### config.mk
export PLATFORM = ihp-sg13g2
export DESIGN_NAME = mem_map_bus_arbiter
export DESIGN_NICKNAME = d
export VERILOG_FILES = /design/src/rtl/mem_map_bus_arbiter_pkg.sv /design/src/rtl/mem_map_region_decode.sv /design/src/rtl/mem_map_bus_arbiter.sv
export SDC_FILE = /design/constraint.sdc
export NUM_CORES = 1
export LEC_CHECK = 0
export BUFFER_PORTS_ARGS = -buffer_cell sg13g2_buf_2
export CAP_MARGIN = 20
export CORE_MARGIN = 30
export CORE_UTILIZATION = 48
export CTS_CLUSTER_SIZE = 6
export DETAILED_ROUTE_END_ITERATION = 10
export MAX_ROUTING_LAYER = Metal4
export PLACE_DENSITY = 0.8
export REMOVE_ABC_BUFFERS = 1
export SLEW_MARGIN = 20
export SYNTH_ARGS = -nofsm -noshare
export SYNTH_HDL_FRONTEND = slang
export SYNTH_HIERARCHICAL = 1
export SYNTH_SLANG_ARGS = --single-unit
### constraint.sdc
create_clock -name clk -period 6.5 [get_ports clk]
set_clock_uncertainty 0.05 [all_clocks]
set_input_delay 1.3 -clock clk [delete_from_list [all_inputs] [get_ports clk]]
set_output_delay 1.3 -clock clk [all_outputs]
set_load 0.01 [all_outputs]
### src/rtl/mem_map_bus_arbiter_pkg.sv
// Shared definitions for the memory-map bus arbiter: FSM states, port ids and
// the default region map (dev i occupies bits [i*32 +: 32]).
package mem_map_bus_arbiter_pkg;

  typedef enum logic [1:0] {
    ST_IDLE   = 2'd0,
    ST_ACCESS = 2'd1,
    ST_RESP   = 2'd2,
    ST_ERR    = 2'd3
  } state_e;

  typedef enum logic {
    PORT_IF = 1'b0,
    PORT_D  = 1'b1
  } port_e;

  localparam int unsigned DFLT_ADDR_W = 32;
  localparam int unsigned DFLT_N_DEV  = 4;

  // Default map: d0 data RAM, d1 instruction ROM, d2 GPIO, d3 UART.
  localparam logic [DFLT_N_DEV*DFLT_ADDR_W-1:0] DFLT_DEV_BASE = {
    32'h1001_0108, 32'h1001_0100, 32'h0040_0000, 32'h1001_0000
  };
  localparam logic [DFLT_N_DEV*DFLT_ADDR_W-1:0] DFLT_DEV_LIMIT = {
    32'h1001_011F, 32'h1001_0107, 32'h0040_FFFF, 32'h1001_00FF
  };
  localparam logic [DFLT_N_DEV*DFLT_ADDR_W-1:0] DFLT_DEV_OFFS = '0;

endpackage

### src/rtl/mem_map_region_decode.sv
// Combinational region decoder.
// Ports:
//   addr_i      byte address to decode
//   hit_o       some region contains addr_i
//   sel_o       one-hot region select, lowest index wins on overlap
//   word_addr_o ((addr_i - BASE[i]) >> 2) + OFFS[i] for the selected region, else 0
module mem_map_region_decode
  import mem_map_bus_arbiter_pkg::*;
#(
  parameter int unsigned                   ADDR_W = DFLT_ADDR_W,
  parameter int unsigned                   N_DEV  = DFLT_N_DEV,
  parameter logic [N_DEV*ADDR_W-1:0]       BASE   = DFLT_DEV_BASE,
  parameter logic [N_DEV*ADDR_W-1:0]       LIMIT  = DFLT_DEV_LIMIT,
  parameter logic [N_DEV*ADDR_W-1:0]       OFFS   = DFLT_DEV_OFFS
) (
  input  logic [ADDR_W-1:0] addr_i,
  output logic              hit_o,
  output logic [N_DEV-1:0]  sel_o,
  output logic [ADDR_W-1:0] word_addr_o
);

  logic [N_DEV-1:0]  match;
  logic [ADDR_W-1:0] waddr [N_DEV];

  for (genvar i = 0; i < N_DEV; i++) begin : g_dev
    localparam logic [ADDR_W-1:0] B = BASE[i*ADDR_W +: ADDR_W];
    localparam logic [ADDR_W-1:0] L = LIMIT[i*ADDR_W +: ADDR_W];
    localparam logic [ADDR_W-1:0] O = OFFS[i*ADDR_W +: ADDR_W];

    assign match[i] = (addr_i >= B) && (addr_i <= L);
    // Only meaningful when match[i]; the subtraction never wraps in that case.
    assign waddr[i] = ((addr_i - B) >> 2) + O;

    // Lowest index has priority on overlapping regions.
    if (i == 0) begin : g_first
      assign sel_o[i] = match[i];
    end else begin : g_rest
      assign sel_o[i] = match[i] & ~(|match[i-1:0]);
    end
  end

  assign hit_o = |match;

  // One-hot select lets the word address be a plain AND-OR mux.
  always_comb begin
    word_addr_o = '0;
    for (int i = 0; i < N_DEV; i++) begin
      if (sel_o[i]) word_addr_o = word_addr_o | waddr[i];
    end
  end

endmodule

### src/rtl/mem_map_bus_arbiter.sv
// Arbitrates a fetch port and a data port onto one shared device bus with a
// req/ack handshake, device wait states, timeout and error responses.
// Ports:
//   clk, rst                    clock, synchronous active-high reset
//   if_req/if_addr              fetch request (read-only)
//   if_rdata/if_ack/if_err      fetch response (1-cycle ack pulse)
//   d_req/d_we/d_addr/d_wdata   data request
//   d_rdata/d_ack/d_err         data response (1-cycle ack pulse)
//   dev_sel/dev_we/dev_addr/dev_wdata  device bus, active only in ACCESS
//   dev_rdata/dev_ready         per-device read data and completion
module mem_map_bus_arbiter
  import mem_map_bus_arbiter_pkg::*;
#(
  parameter int unsigned             ADDR_W    = DFLT_ADDR_W,
  parameter int unsigned             DATA_W    = 32,
  parameter int unsigned             N_DEV     = DFLT_N_DEV,
  parameter logic [N_DEV*ADDR_W-1:0] DEV_BASE  = DFLT_DEV_BASE,
  parameter logic [N_DEV*ADDR_W-1:0] DEV_LIMIT = DFLT_DEV_LIMIT,
  parameter logic [N_DEV*ADDR_W-1:0] DEV_OFFS  = DFLT_DEV_OFFS,
  parameter logic [N_DEV-1:0]        DEV_RO    = '0,
  parameter int unsigned             TIMEOUT   = 15
) (
  input  logic                    clk,
  input  logic                    rst,
  input  logic                    if_req,
  input  logic [ADDR_W-1:0]       if_addr,
  output logic [DATA_W-1:0]       if_rdata,
  output logic                    if_ack,
  output logic                    if_err,
  input  logic                    d_req,
  input  logic                    d_we,
  input  logic [ADDR_W-1:0]       d_addr,
  input  logic [DATA_W-1:0]       d_wdata,
  output logic [DATA_W-1:0]       d_rdata,
  output logic                    d_ack,
  output logic                    d_err,
  output logic [N_DEV-1:0]        dev_sel,
  output logic                    dev_we,
  output logic [ADDR_W-1:0]       dev_addr,
  output logic [DATA_W-1:0]       dev_wdata,
  input  logic [N_DEV*DATA_W-1:0] dev_rdata,
  input  logic [N_DEV-1:0]        dev_ready
);

  localparam int unsigned TMR_W = $clog2(TIMEOUT + 1);

  state_e             state_q;
  port_e              port_q;
  port_e              rr_last_q;
  logic [TMR_W-1:0]   timer_q;
  logic [DATA_W-1:0]  if_rdata_q, d_rdata_q;
  logic               if_ack_q, if_err_q, d_ack_q, d_err_q;
  logic [N_DEV-1:0]   dev_sel_q;
  logic               dev_we_q;
  logic [ADDR_W-1:0]  dev_addr_q;
  logic [DATA_W-1:0]  dev_wdata_q;

  // Grant selection: round-robin on a tie, otherwise whichever port asks.
  port_e              gnt_port_c;
  logic               gnt_valid_c;
  logic [ADDR_W-1:0]  gnt_addr_c;
  logic               gnt_we_c;
  logic [DATA_W-1:0]  gnt_wdata_c;

  always_comb begin
    gnt_valid_c = if_req | d_req;
    gnt_port_c  = PORT_D;
    if (if_req && d_req) begin
      gnt_port_c = (rr_last_q == PORT_D) ? PORT_IF : PORT_D;
    end else if (if_req) begin
      gnt_port_c = PORT_IF;
    end
    gnt_addr_c  = (gnt_port_c == PORT_IF) ? if_addr : d_addr;
    gnt_we_c    = (gnt_port_c == PORT_D) & d_we;
    gnt_wdata_c = (gnt_port_c == PORT_D) ? d_wdata : '0;
  end

  logic               dec_hit;
  logic [N_DEV-1:0]   dec_sel;
  logic [ADDR_W-1:0]  dec_waddr;

  mem_map_region_decode #(
    .ADDR_W (ADDR_W),
    .N_DEV  (N_DEV),
    .BASE   (DEV_BASE),
    .LIMIT  (DEV_LIMIT),
    .OFFS   (DEV_OFFS)
  ) u_decode (
    .addr_i      (gnt_addr_c),
    .hit_o       (dec_hit),
    .sel_o       (dec_sel),
    .word_addr_o (dec_waddr)
  );

  logic ro_viol_c;
  assign ro_viol_c = gnt_we_c & (|(dec_sel & DEV_RO));

  // Completion and read data of the currently selected device.
  logic              ready_c;
  logic [DATA_W-1:0] rdata_sel_c;

  always_comb begin
    ready_c     = |(dev_ready & dev_sel_q);
    rdata_sel_c = '0;
    for (int i = 0; i < N_DEV; i++) begin
      if (dev_sel_q[i]) rdata_sel_c = rdata_sel_c | dev_rdata[i*DATA_W +: DATA_W];
    end
  end

  // Hold off a new grant while an error ack is still on the port, since the
  // requester only sees it at the edge IDLE would sample the stale req.
  logic ack_busy_c;
  assign ack_busy_c = if_ack_q | d_ack_q;

  // Arbiter FSM with registered outputs.
  always_ff @(posedge clk) begin
    if (rst) begin
      state_q     <= ST_IDLE;
      port_q      <= PORT_IF;
      rr_last_q   <= PORT_D;
      timer_q     <= '0;
      if_rdata_q  <= '0;
      d_rdata_q   <= '0;
      if_ack_q    <= 1'b0;
      if_err_q    <= 1'b0;
      d_ack_q     <= 1'b0;
      d_err_q     <= 1'b0;
      dev_sel_q   <= '0;
      dev_we_q    <= 1'b0;
      dev_addr_q  <= '0;
      dev_wdata_q <= '0;
    end else begin
      // Response signals are single-cycle pulses.
      if_ack_q   <= 1'b0;
      if_err_q   <= 1'b0;
      d_ack_q    <= 1'b0;
      d_err_q    <= 1'b0;
      if_rdata_q <= '0;
      d_rdata_q  <= '0;

      case (state_q)
        ST_IDLE: begin
          if (gnt_valid_c && !ack_busy_c) begin
            port_q  <= gnt_port_c;
            timer_q <= '0;
            if (dec_hit && !ro_viol_c) begin
              dev_sel_q   <= dec_sel;
              dev_we_q    <= gnt_we_c;
              dev_addr_q  <= dec_waddr;
              dev_wdata_q <= gnt_wdata_c;
              state_q     <= ST_ACCESS;
            end else begin
              state_q <= ST_ERR;
            end
          end
        end

        ST_ACCESS: begin
          if (ready_c || (timer_q == TMR_W'(TIMEOUT - 1))) begin
            dev_sel_q   <= '0;
            dev_we_q    <= 1'b0;
            dev_addr_q  <= '0;
            dev_wdata_q <= '0;
          end
          if (ready_c) begin
            if (port_q == PORT_IF) begin
              if_ack_q   <= 1'b1;
              if_rdata_q <= rdata_sel_c;
            end else begin
              d_ack_q   <= 1'b1;
              d_rdata_q <= rdata_sel_c;
            end
            state_q <= ST_RESP;
          end else if (timer_q == TMR_W'(TIMEOUT - 1)) begin
            state_q <= ST_ERR;
          end else begin
            timer_q <= timer_q + TMR_W'(1);
          end
        end

        ST_RESP: begin
          rr_last_q <= port_q;
          state_q   <= ST_IDLE;
        end

        ST_ERR: begin
          if (port_q == PORT_IF) begin
            if_ack_q <= 1'b1;
            if_err_q <= 1'b1;
          end else begin
            d_ack_q <= 1'b1;
            d_err_q <= 1'b1;
          end
          rr_last_q <= port_q;
          state_q   <= ST_IDLE;
        end

        default: state_q <= ST_IDLE;
      endcase
    end
  end

  assign if_rdata  = if_rdata_q;
  assign if_ack    = if_ack_q;
  assign if_err    = if_err_q;
  assign d_rdata   = d_rdata_q;
  assign d_ack     = d_ack_q;
  assign d_err     = d_err_q;
  assign dev_sel   = dev_sel_q;
  assign dev_we    = dev_we_q;
  assign dev_addr  = dev_addr_q;
  assign dev_wdata = dev_wdata_q;

endmodule

== After elaboration in Yosys (flattened, before gate mapping) ==
Cells that the tools add are included.
Word-level totals
  register bits after elaboration: 145
  input port bits: 233
  output and inout port bits: 137
  word-level logic and storage cells: 122
Operators by class
  add/sub/neg operators: 5
  order comparisons: 8
  equality and inequality tests: 10
  mux-type cells: 43
  bitwise logic cells: 20
  reductions and logical operators: 22
Operator list (count)
  $mux 32: 14
  $pmux 32 s2: 2
  $ge 32x29->1 const B: 3
  $le 32x29->1 const B: 3
  $or 32x30->32: 3
  $or 32x32->32: 3
  $sub 32x29->32 const B: 3
  $ge 32x23->1 const B: 1
  $le 32x23->1 const B: 1
  $sub 32x23->32 const B: 1
  $mux 30: 1
  $mux 4: 6
  $pmux 4 s2: 2
  $reduce_or 4->1: 4
  $mux 1: 10
  $ne 2x2->1 const B: 5
  $mux 2: 4
  $reduce_and 4->1: 2
  $not 1->1: 7
  $logic_and 1x1->1: 6
  $pmux 1 s2: 3
  $pmux 2 s3: 1
  $reduce_or 2->1: 3
  $add 4x1->4 const B: 1
  other kinds (13): 19

== Longest topological paths before layout ==
Gate-level depths: netlist (run 1).
  depth after elaboration: 15
  depth in mapped cells: 18
  depth with buffers taken out: 12

== By module ==
Netlist (run 1), hierarchy kept.
By module, submodules not included
  mem_map_bus_arbiter: instances 1, cells each 806, area each 13799.6 µm², sequential area each 7103.4 µm²
  mem_map_region_decode: instances 1, cells each 61, area each 551.6 µm², sequential area each 0.0 µm²

== Least setup slack after synthesis (run 1) ==
No wires, ideal clock.
  path type: input -> register
  start point: input port d_req
  end point: register dev_wdata_q[13], in the netlist dev_wdata[13]
  setup time: 122 ps
  arrival time: 3430 ps
  required time: 6328 ps
  slack: 2898 ps
  cell stages on the path: 16
  buffers on the path: 4
  cells stage by stage: inv_1 -> o21ai_1 -> buf_2 -> buf_8 -> buf_1 -> mux2_1 -> nor4_2 -> nand2_2 -> nor4_2 -> nor2_2 -> nand2_1 -> nand2b_2 -> nor4_2 -> buf_8 -> nand4_1 -> nand3_1
Between the ends
  cells in the longest elaborated chain, start to end: 8
  elaborated cells between the ends (all ways): 25
  classes of those cells: order compare (8); eq/ne (2); mux (6); bitwise (1); reduce/logical (8)
Ends and longest elaborated chain
  start, declared: RTL line mem_map_bus_arbiter.sv:30  | input logic d_req,
  $logic_and 1x1->1 (*): RTL line mem_map_bus_arbiter.sv:68  | if (if_req && d_req) begin
  $mux 1 (*): RTL line mem_map_bus_arbiter.sv:68
  $mux 32 (*): RTL line mem_map_bus_arbiter.sv:73  | gnt_addr_c = (gnt_port_c == PORT_IF) ? if_addr : d_addr;
  net gnt_addr_c[21]: RTL line mem_map_bus_arbiter.sv:61  | logic [ADDR_W-1:0] gnt_addr_c;
  $ge 32x29->1 (tied with other cells): RTL line mem_map_region_decode.sv:30  | assign match[i] = (addr_i >= B) && (addr_i <= L);
  $logic_and 1x1->1: RTL line mem_map_region_decode.sv:30
  $reduce_or 4->1 (*): RTL line mem_map_region_decode.sv:42  | assign hit_o = |match;
  net dec_hit: RTL line mem_map_bus_arbiter.sv:78  | logic dec_hit;
  $ne 2x2->1 (no source line) (*)
  $reduce_and 4->1 (no source line) (*)
  end signal, assigned: RTL line mem_map_bus_arbiter.sv:150  | dev_wdata_q <= gnt_wdata_c;
  end, declared: RTL line mem_map_bus_arbiter.sv:56  | logic [DATA_W-1:0] dev_wdata_q;
The timed path passes the listed nets; every way through them passes the cells marked *. The select of a mux whose other input is x is not followed.
A chain may end at the register's enable or synchronous reset.

== Worst setup path after layout (run 1) ==
  start point: input port d_req
  end point: register dev_wdata_q[7], in the netlist dev_wdata[7]
Between the ends
  cells in the longest elaborated chain, start to end: 8
  elaborated cells between the ends (all ways): 25
  classes of those cells: order compare (8); eq/ne (2); mux (6); bitwise (1); reduce/logical (8)
Ends and longest elaborated chain
  $logic_and 1x1->1 (*): RTL line mem_map_bus_arbiter.sv:68
  $mux 1 (*): RTL line mem_map_bus_arbiter.sv:68
  $mux 32 (*): RTL line mem_map_bus_arbiter.sv:73
  net gnt_addr_c[12]: RTL line mem_map_bus_arbiter.sv:61
  $ge 32x29->1 or $le 32x29->1 (tied branches): RTL line mem_map_region_decode.sv:30
  $logic_and 1x1->1 (*): RTL line mem_map_region_decode.sv:30
  net dec_sel[0]: RTL line mem_map_bus_arbiter.sv:79  | logic [N_DEV-1:0] dec_sel;
  $reduce_or 4->1 (*): RTL line mem_map_region_decode.sv:42
  net dec_hit: RTL line mem_map_bus_arbiter.sv:78
  $ne 2x2->1 (no source line) (*)
  $reduce_and 4->1 (no source line) (*)
Marked as above.

==> results.yml, run 1 <==
sta:
  drv_fanout: 1
  rsz0062_at_grt: "no"
  finalCriticalPeriod_ns: 4.461
  tightest_slew_ns: 0.6219
  finalCritPeriodShare: 0.6863
  maxSlewViolCount: 0
  slew_headroom: 0.7520
  fin_ws_ns: 2.039
  holdWs_ns: 0.2662
  setup_tns_ns: 0
  hold_viol_final: 0
  setup_viol: 0
  fmax_ghz: 0.2242
outcome:
  violations: "max-fanout violations"
  status: "finished with violations"
clock_tree:
  worstSkewPairLatency_ns: 0.37
  cts.sinks: 145
  h-tree-depth: 5
  cts_tree: "built"
  cts-buffers-inserted: 49
  holdBufCountCts: 0
  cts_buffer_depth: 3
  postCtsSetupBuffers: 0
  path_clk_slew_ns: 0.03
  cts_resized: 0
  cts-root-buf: "buf_8"
pwr:
  power_mw: 2.426
  ir_drop_mv: 3.018
  power_density_nw_per_um2: 120.7
  cellLeakagePower_nw: 709.7
route:
  top_layer: "Metal4"
  wl_metal4_um: 1049
  drc: 0
  routed_wl_um: 43560
  wl_metal3_um: 21990
  dr.pass1.iters: 4
  via_per_inst: 5.558
  wl_per_cell_um: 29.80
  metal2_length_um: 20530
  num_vias: 8126
  drtAntennaViolNets: 0
  drt_iter0_drc: 585
critical_path:
  critPathArrivalTime_ns: 4.65
  crit_fanout: 8
  max_stage_delay_ns: 0.48
  critPathRequiredTime_ns: 6.69
  criticalPathCategory: "primary input to flop"
  cp-end-kind: "flop"
  cp.buffers_inverters: 8
  cpMaxStageDelayCell: "o21ai_1"
  crit_top_cell: "buf_1"
  crit_chain: "buf_2, inv_1, o21ai_1, buf_1, buf_1, mux2_1, nor4_1, nand3_1, nor4_1, nor2_2, nand2_1, nand2b_2, nor4_2, buf_1, buf_1, buf_1, buf_1, nand4_1, nand3_1"
  start_kind: "primary input"
  critPathTopFamily: "buffers and inverters"
die:
  fp.dieH_um: 232.7
  ios: 370
  die_w_um: 232.7
  start_util: 0.4885
  core_sq_um: 29310
  die_area_sq_um: 54150
  tap_cells: 0
  rows: 45
min_path:
  hold_path_class: "flop to flop"
synth:
  synth.cell_area_sq_um: 14320
  ys_warn_count: 4
  synthCells: 865
  syn_avg_cell_area_sq_um: 16.55
placed_design:
  placed_cell_area_sq_um: 18510
  dp_hpwl_um: 36390
  placed_cells: 1398
  gp_congestion: 0.8106
  portBuffers: 365
  place_ws_ns: 1.727
global_routing:
  grt_antenna_before_repair: 0
  grt_pass1_vias: 8307
  grt_usage: 0.1426
  grt_pass1_wl_um: 62700
  grt_max_degree: 17
  overflow: 0
layout:
  finalNonFillerCells: 1462
  n_antenna_cell: 0
  fin_area_sq_um: 20100
  final_cell_mix: "365 x buf_2, 145 x dfrbpq_1, 145 x tiehi"
  drive_gt1_frac: 0.2907
  final_common_cell: "buf_2"
  nFillCells: 1439
  fin_util: 0.6857
  area_delta_synth_final_pct: 40.39
  fin_nets: 1682
run:
  drv_cap: 0
[routing by layer]
metal   vias up  GRT usage
Metal4        0  0.0006403
Metal3      210     0.1846
Metal1     4300          -
Metal2     3616     0.2310
Metal5        -          -
[layout make-up]
cell class | instances | area (sq um) | area share
Inverter | 10 | 54.43 | 0.002708
Sequential cell | 145 | 7103 | 0.3534
Clock inverter | 15 | 81.65 | 0.004062
Timing Repair Buffer | 489 | 4211 | 0.2095
Tie cell | 163 | 1183 | 0.05886
Multi-Input combinational cell | 591 | 5962 | 0.2966
Clock buffer | 49 | 1504 | 0.07483
[worst register-to-register path: stages, from the launching register on]
cell      delay, ns
dfrbpq_1       0.18
o21ai_1        0.50
buf_1          0.32
buf_1          0.21
mux2_1         0.21
nor4_1         0.15
nand3_1        0.21
nor4_1         0.26
nor2_2         0.15
nand2_1        0.09
nand2b_2       0.08
nor4_2         0.13
buf_1          0.20
buf_1          0.21
buf_1          0.19
buf_1          0.16
nand4_1        0.15
nand3_1        0.06
[state kept, by name, summed over array words and instances, names as in the netlist, 2 cells and up]
register   cells
state_q        2
timer_q        4
dev_sel        4
d_rdata       32
if_rdata      32
dev_wdata     32
dev_addr      32
[worst paths after layout]
path / from / end / slack (ns) / depth (start not counted)
setup reg to reg: rr_last_q / dev_wdata[7] / 2.88 / 17
setup / recovery: d_req / dev_wdata[7] / 2.04 / 19
hold reg to reg: timer_q[0] / timer_q[0] / 0.27 / 2
hold / removal: timer_q[0] / timer_q[0] / 0.27 / 2
[where the power goes]
| part | internal (mW) | switching [mW] |
|---|---|---|
| clock | 0.736 | 0.321 |
| combinational | 0.0646 | 0.0861 |
| sequential | 1.21 | 0.00348 |
(Power assumes the default switching activity.)
==> run 2, diff against run 1 <==
- clock period: 6.5 -> 4.41 ns (I/O delays scaled with it)
==> run 2 against run 1 <==
The flow still finishes with violations (max-fanout violations). Global-route usage increased by 0.11 points. Register-to-register slack got worse by 1.5 ns. Clock power is 47% higher. Critical path depth is 3 lower. Final cell count increased by 0.62%. Critical endpoint is now dev_addr[5]. Largest power group unchanged. Highest routed layer unchanged.
==> results.yml, run 2 (synthesized netlist as in run 1, its figures left out) <==
outcome:
  status: "finished with violations"
  violations: "max-fanout violations"
route:
  num_vias: 8430
  via_per_inst: 5.731
  dr.pass1.iters: 5
  drt_iter0_drc: 532
  routed_wl_um: 44180
  drtAntennaViolNets: 0
  wl_per_cell_um: 30.04
  drc: 0
sta:
  maxSlewViolCount: 0
  rsz0062_at_grt: "no"
  drv_fanout: 1
  tightest_slew_ns: 0.4716
  hold_viol_final: 0
  setup_viol: 0
  fin_ws_ns: 0.9946
  setup_tns_ns: 0
  finalCritPeriodShare: 0.7745
  fmax_ghz: 0.2928
  finalCriticalPeriod_ns: 3.415
  slew_headroom: 0.8119
  holdWs_ns: 0.2605
critical_path:
  cp.buffers_inverters: 5
  critPathArrivalTime_ns: 3.61
  critPathTopFamily: "simple AND/OR/NAND/NOR gates"
  criticalPathCategory: "primary input to flop"
  cp-end-kind: "flop"
  max_stage_delay_ns: 0.39
  critPathRequiredTime_ns: 4.60
  crit_chain: "buf_2, inv_1, o21ai_1, buf_2, buf_1, mux2_1, nor3_1, nand2_2, nor4_1, nor2_2, nand2_1, nand2b_2, nor3_1, buf_1, nand4_1, nand3_1"
  start_kind: "primary input"
  crit_fanout: 7
  cpMaxStageDelayCell: "nor3_1"
layout:
  n_antenna_cell: 0
  drive_gt1_frac: 0.2930
  area_delta_synth_final_pct: 41.02
  nFillCells: 1418
  fin_nets: 1691
  multi_input_area_sq_um: 5962
  final_cell_mix: "370 x buf_2, 145 x dfrbpq_1, 145 x tiehi"
  fin_area_sq_um: 20190
  final_common_cell: "buf_2"
  regArea_sq_um: 7103
global_routing:
  grt_pass1_wl_um: 62970
  grt_max_degree: 17
  overflow: 0
  grt_antenna_before_repair: 0
  grt_pass1_vias: 8362
  grt_usage: 0.1437
clock_tree:
  cts-root-buf: "buf_8"
  h-tree-depth: 5
  postCtsSetupBuffers: 0
  cts_buffer_depth: 3
  cts_resized: 0
  holdBufCountCts: 0
  cts-buffers-inserted: 49
  cts.sinks: 145
  worstSkewPairLatency_ns: 0.37
  path_clk_slew_ns: 0.03
  cts_tree: "built"
die:
  core_sq_um: 29310
  fp.dieH_um: 232.7
  rows: 45
  start_util: 0.4885
  die_w_um: 232.7
  tap_cells: 0
  ios: 370
  die_area_sq_um: 54150
pwr:
  ir_drop_mv: 4.743
  power_density_nw_per_um2: 177.2
  cellLeakagePower_nw: 706.5
  power_mw: 3.578
placed_design:
  placed_cell_area_sq_um: 18600
  gp_congestion: 0.8072
  place_ws_ns: 0.6385
  dp_hpwl_um: 36660
  portBuffers: 365
min_path:
  hold_path_class: "flop to flop"
run:
  drv_cap: 0
## run 2: where the power goes
part	switching [mW]	internal, mW
clock	0.473	1.08
combinational	0.128	0.0971
sequential	0.00495	1.79
## run 2: final cells by class
type / instances / area share
sequential: 145 / 0.3518
multi-input combinational: 591 / 0.2953
timing repair buffer: 498 / 0.2131
clock buffer: 49 / 0.07450
tie: 163 / 0.05859
clock inverter: 15 / 0.004044
inverter: 10 / 0.002696
## run 2: metrics by stage
stage / cells / utilization
finish: 1471 / 0.6888
global route: 1471 / 0.6888
CTS: 1471 / 0.6888
detailed placement: 1407 / 0.6347
global placement: 1407 / 0.6347
floorplan: 909 / -
## run 2: metal layers
metal | wire [um] | global-route usage | vias to the layer above
Metal3 | 21990 | 0.1806 | 290
Metal5 | 0 | - | -
Metal4 | 1741 | 0.003682 | 0
Metal1 | - | - | 4310
Metal2 | 20450 | 0.2368 | 3830
## run 2: tightest hold or removal path, delay by kind of cell (launching register included)
kind | cells | cell delay (ns)
flops | 1 | 0.18
simple gates | 1 | 0.04
compound gates | 1 | 0.05
## run 2: path summary, 6_finish.rpt
path	start	end	slack (ns)	cells past startpoint
worst min-delay path	timer_q[0]	timer_q[0]	0.26	2
worst min register to register	timer_q[0]	timer_q[0]	0.26	2
worst max register to register	rr_last_q	dev_addr[5]	1.40	14
worst max-delay path	d_req	dev_addr[5]	0.99	16
==> run 3, diff against run 2 <==
- CORE_UTILIZATION: 48 -> 45
- PLACE_DENSITY: 0.8 -> 0.78
- clock period: 4.41 -> 2.8 ns (I/O delays scaled with it)
==> run 3 against run 2 <==
The run still ends with max-fanout violations unresolved. Register-to-register slack worse by 1.0 ns. First-iteration DRC count is 10% higher. Die area rose by 4.9%. Via count fell by 0.64%. Count of clock-buffer cells in the layout stayed put. Global-route usage down 0.80 points. Sequential share of layout area fell by 0.51 points. Wire length fell by 1.4%. Sequential power grew 58%. Non-clock buffer count up 11. Setup slack got worse by 0.73 ns. Flip-flop and latch count stayed put.
==> results.yml, run 3 (synthesized netlist as in run 1, its figures left out) <==
outcome:
  status: "finished with violations"
  violations: "max-fanout violations"
placed_design:
  portBuffers: 365
  gp_congestion: 0.8070
  placed_cell_area_sq_um: 18900
  dp_hpwl_um: 36530
critical_path:
  critPathArrivalTime_ns: 2.72
  reg2reg_slack_ns: 0.35
  criticalPathCategory: "primary input to flop"
  start_kind: "primary input"
  worstReg2RegEnd: "dev_addr[20]"
  crit_fanout: 8
  critPathRequiredTime_ns: 2.98
  r2r_cells: 15
  cp-end-kind: "flop"
  reg2reg_from: "rr_last_q"
sta:
  maxSlewViolCount: 0
  hold_viol_final: 0
  rsz0062_at_grt: "no"
  holdWs_ns: 0.2632
  fmax_ghz: 0.3940
  drv_fanout: 1
  finalCriticalPeriod_ns: 2.538
  setup_viol: 0
  finalCritPeriodShare: 0.9064
  slew_headroom: 0.8055
  tightest_slew_ns: 0.4876
pwr:
  power_density_nw_per_um2: 274.4
  ir_drop_mv: 21.92
  cellLeakagePower_nw: 836.4
global_routing:
  grt_pass1_wl_um: 63260
  grt_pass1_vias: 8464
  overflow: 0
  grt_antenna_before_repair: 0
  grt_usage: 0.1357
  grt_max_degree: 17
clock_tree:
  worstSkewPairLatency_ns: 0.37
  cts-buffers-inserted: 49
  h-tree-depth: 5
  holdBufCountCts: 0
  postCtsSetupBuffers: 0
  path_clk_slew_ns: 0.03
  cts_tree: "built"
  cts-root-buf: "buf_8"
  cts.sinks: 145
  cts_resized: 0
  cts_buffer_depth: 3
layout:
  fin_nets: 1702
  fin_area_sq_um: 20490
  final_common_cell: "buf_2"
  n_antenna_cell: 0
  area_delta_synth_final_pct: 43.10
  drive_gt1_frac: 0.3016
  final_cell_mix: "368 x buf_2, 145 x dfrbpq_1, 145 x tiehi"
die:
  fp.dieH_um: 238.4
  die_w_um: 238.4
  tap_cells: 0
  start_util: 0.4525
  rows: 47
  die_area_sq_um: 56820
  core_sq_um: 31640
  ios: 370
route:
  wl_per_cell_um: 29.39
  via_per_inst: 5.652
  drtAntennaViolNets: 0
  dr.pass1.iters: 4
  num_vias: 8376
  drt_iter0_drc: 585
  drc: 0
  routed_wl_um: 43550
min_path:
  hold_path_end: "timer_q[0]"
  worstHoldPathCells: 2
  hold_path_class: "flop to flop"
  holdCritStartpoint: "timer_q[0]"
run:
  drv_cap: 0
## run 3: per-layer routing
metal,global-route usage,wire length [um],vias to the layer above
Metal4,0.001511,1315,0
Metal2,0.2271,21080,3807
Metal5,-,0,-
Metal1,-,-,4327
Metal3,0.1694,21150,242
## run 3: stage by stage
stage | cells | worst slack (ns) | utilization | power, mW | setup TNS [ns]
3_3_place_gp | 1418 | -0.04598 | 0.5975 | 3.190 | -0.8856
5_1_grt | 1482 | 0.1000 | 0.6476 | 5.785 | 0
2_1_floorplan | 909 | -2.445 | - | 3.009 | -193.71
3_5_place_dp | 1418 | -0.1062 | 0.5975 | 3.197 | -2.904
6_report | 1482 | 0.2620 | 0.6476 | 5.622 | 0
4_1_cts | 1482 | 0.2598 | 0.6476 | 5.642 | 0
## run 3: worst max-delay path by stage
stage,from,to
2_1_floorplan,d_req,dev_sel[0]
3_3_place_gp,d_req,dev_wdata[29]
3_5_place_dp,d_req,dev_addr[20]
4_1_cts,d_req,dev_addr[20]
5_1_grt,d_req,dev_addr[20]
6_report,d_req,dev_addr[20]
## run 3: final cells by class
cell class	count	area [sq um]
clock buffer	49	1504
clock inverter	15	81.65
fill	1618	11150
inverter	10	54.43
multi-input combinational	591	5962
sequential	145	7103
tie	163	1183
timing repair buffer	509	4600
## run 3: where the power goes
part           switching [mW]  internal [mW]
Clock                   0.726           1.71
Combinational           0.202          0.158
Sequential            0.00809           2.82
Total                   0.936           4.69
## run 3: critical path, cell delays in order
cell,delay [ns]
buf_2,0.06
inv_1,0.03
o21ai_1,0.17
buf_1,0.14
buf_2,0.13
mux2_1,0.20
nor4_2,0.21
nand2_2,0.14
nor4_1,0.25
nor2_2,0.07
nand2_1,0.08
nand2b_2,0.08
or3_1,0.21
buf_4,0.13
buf_4,0.10
nand3_1,0.05
nand3_1,0.09
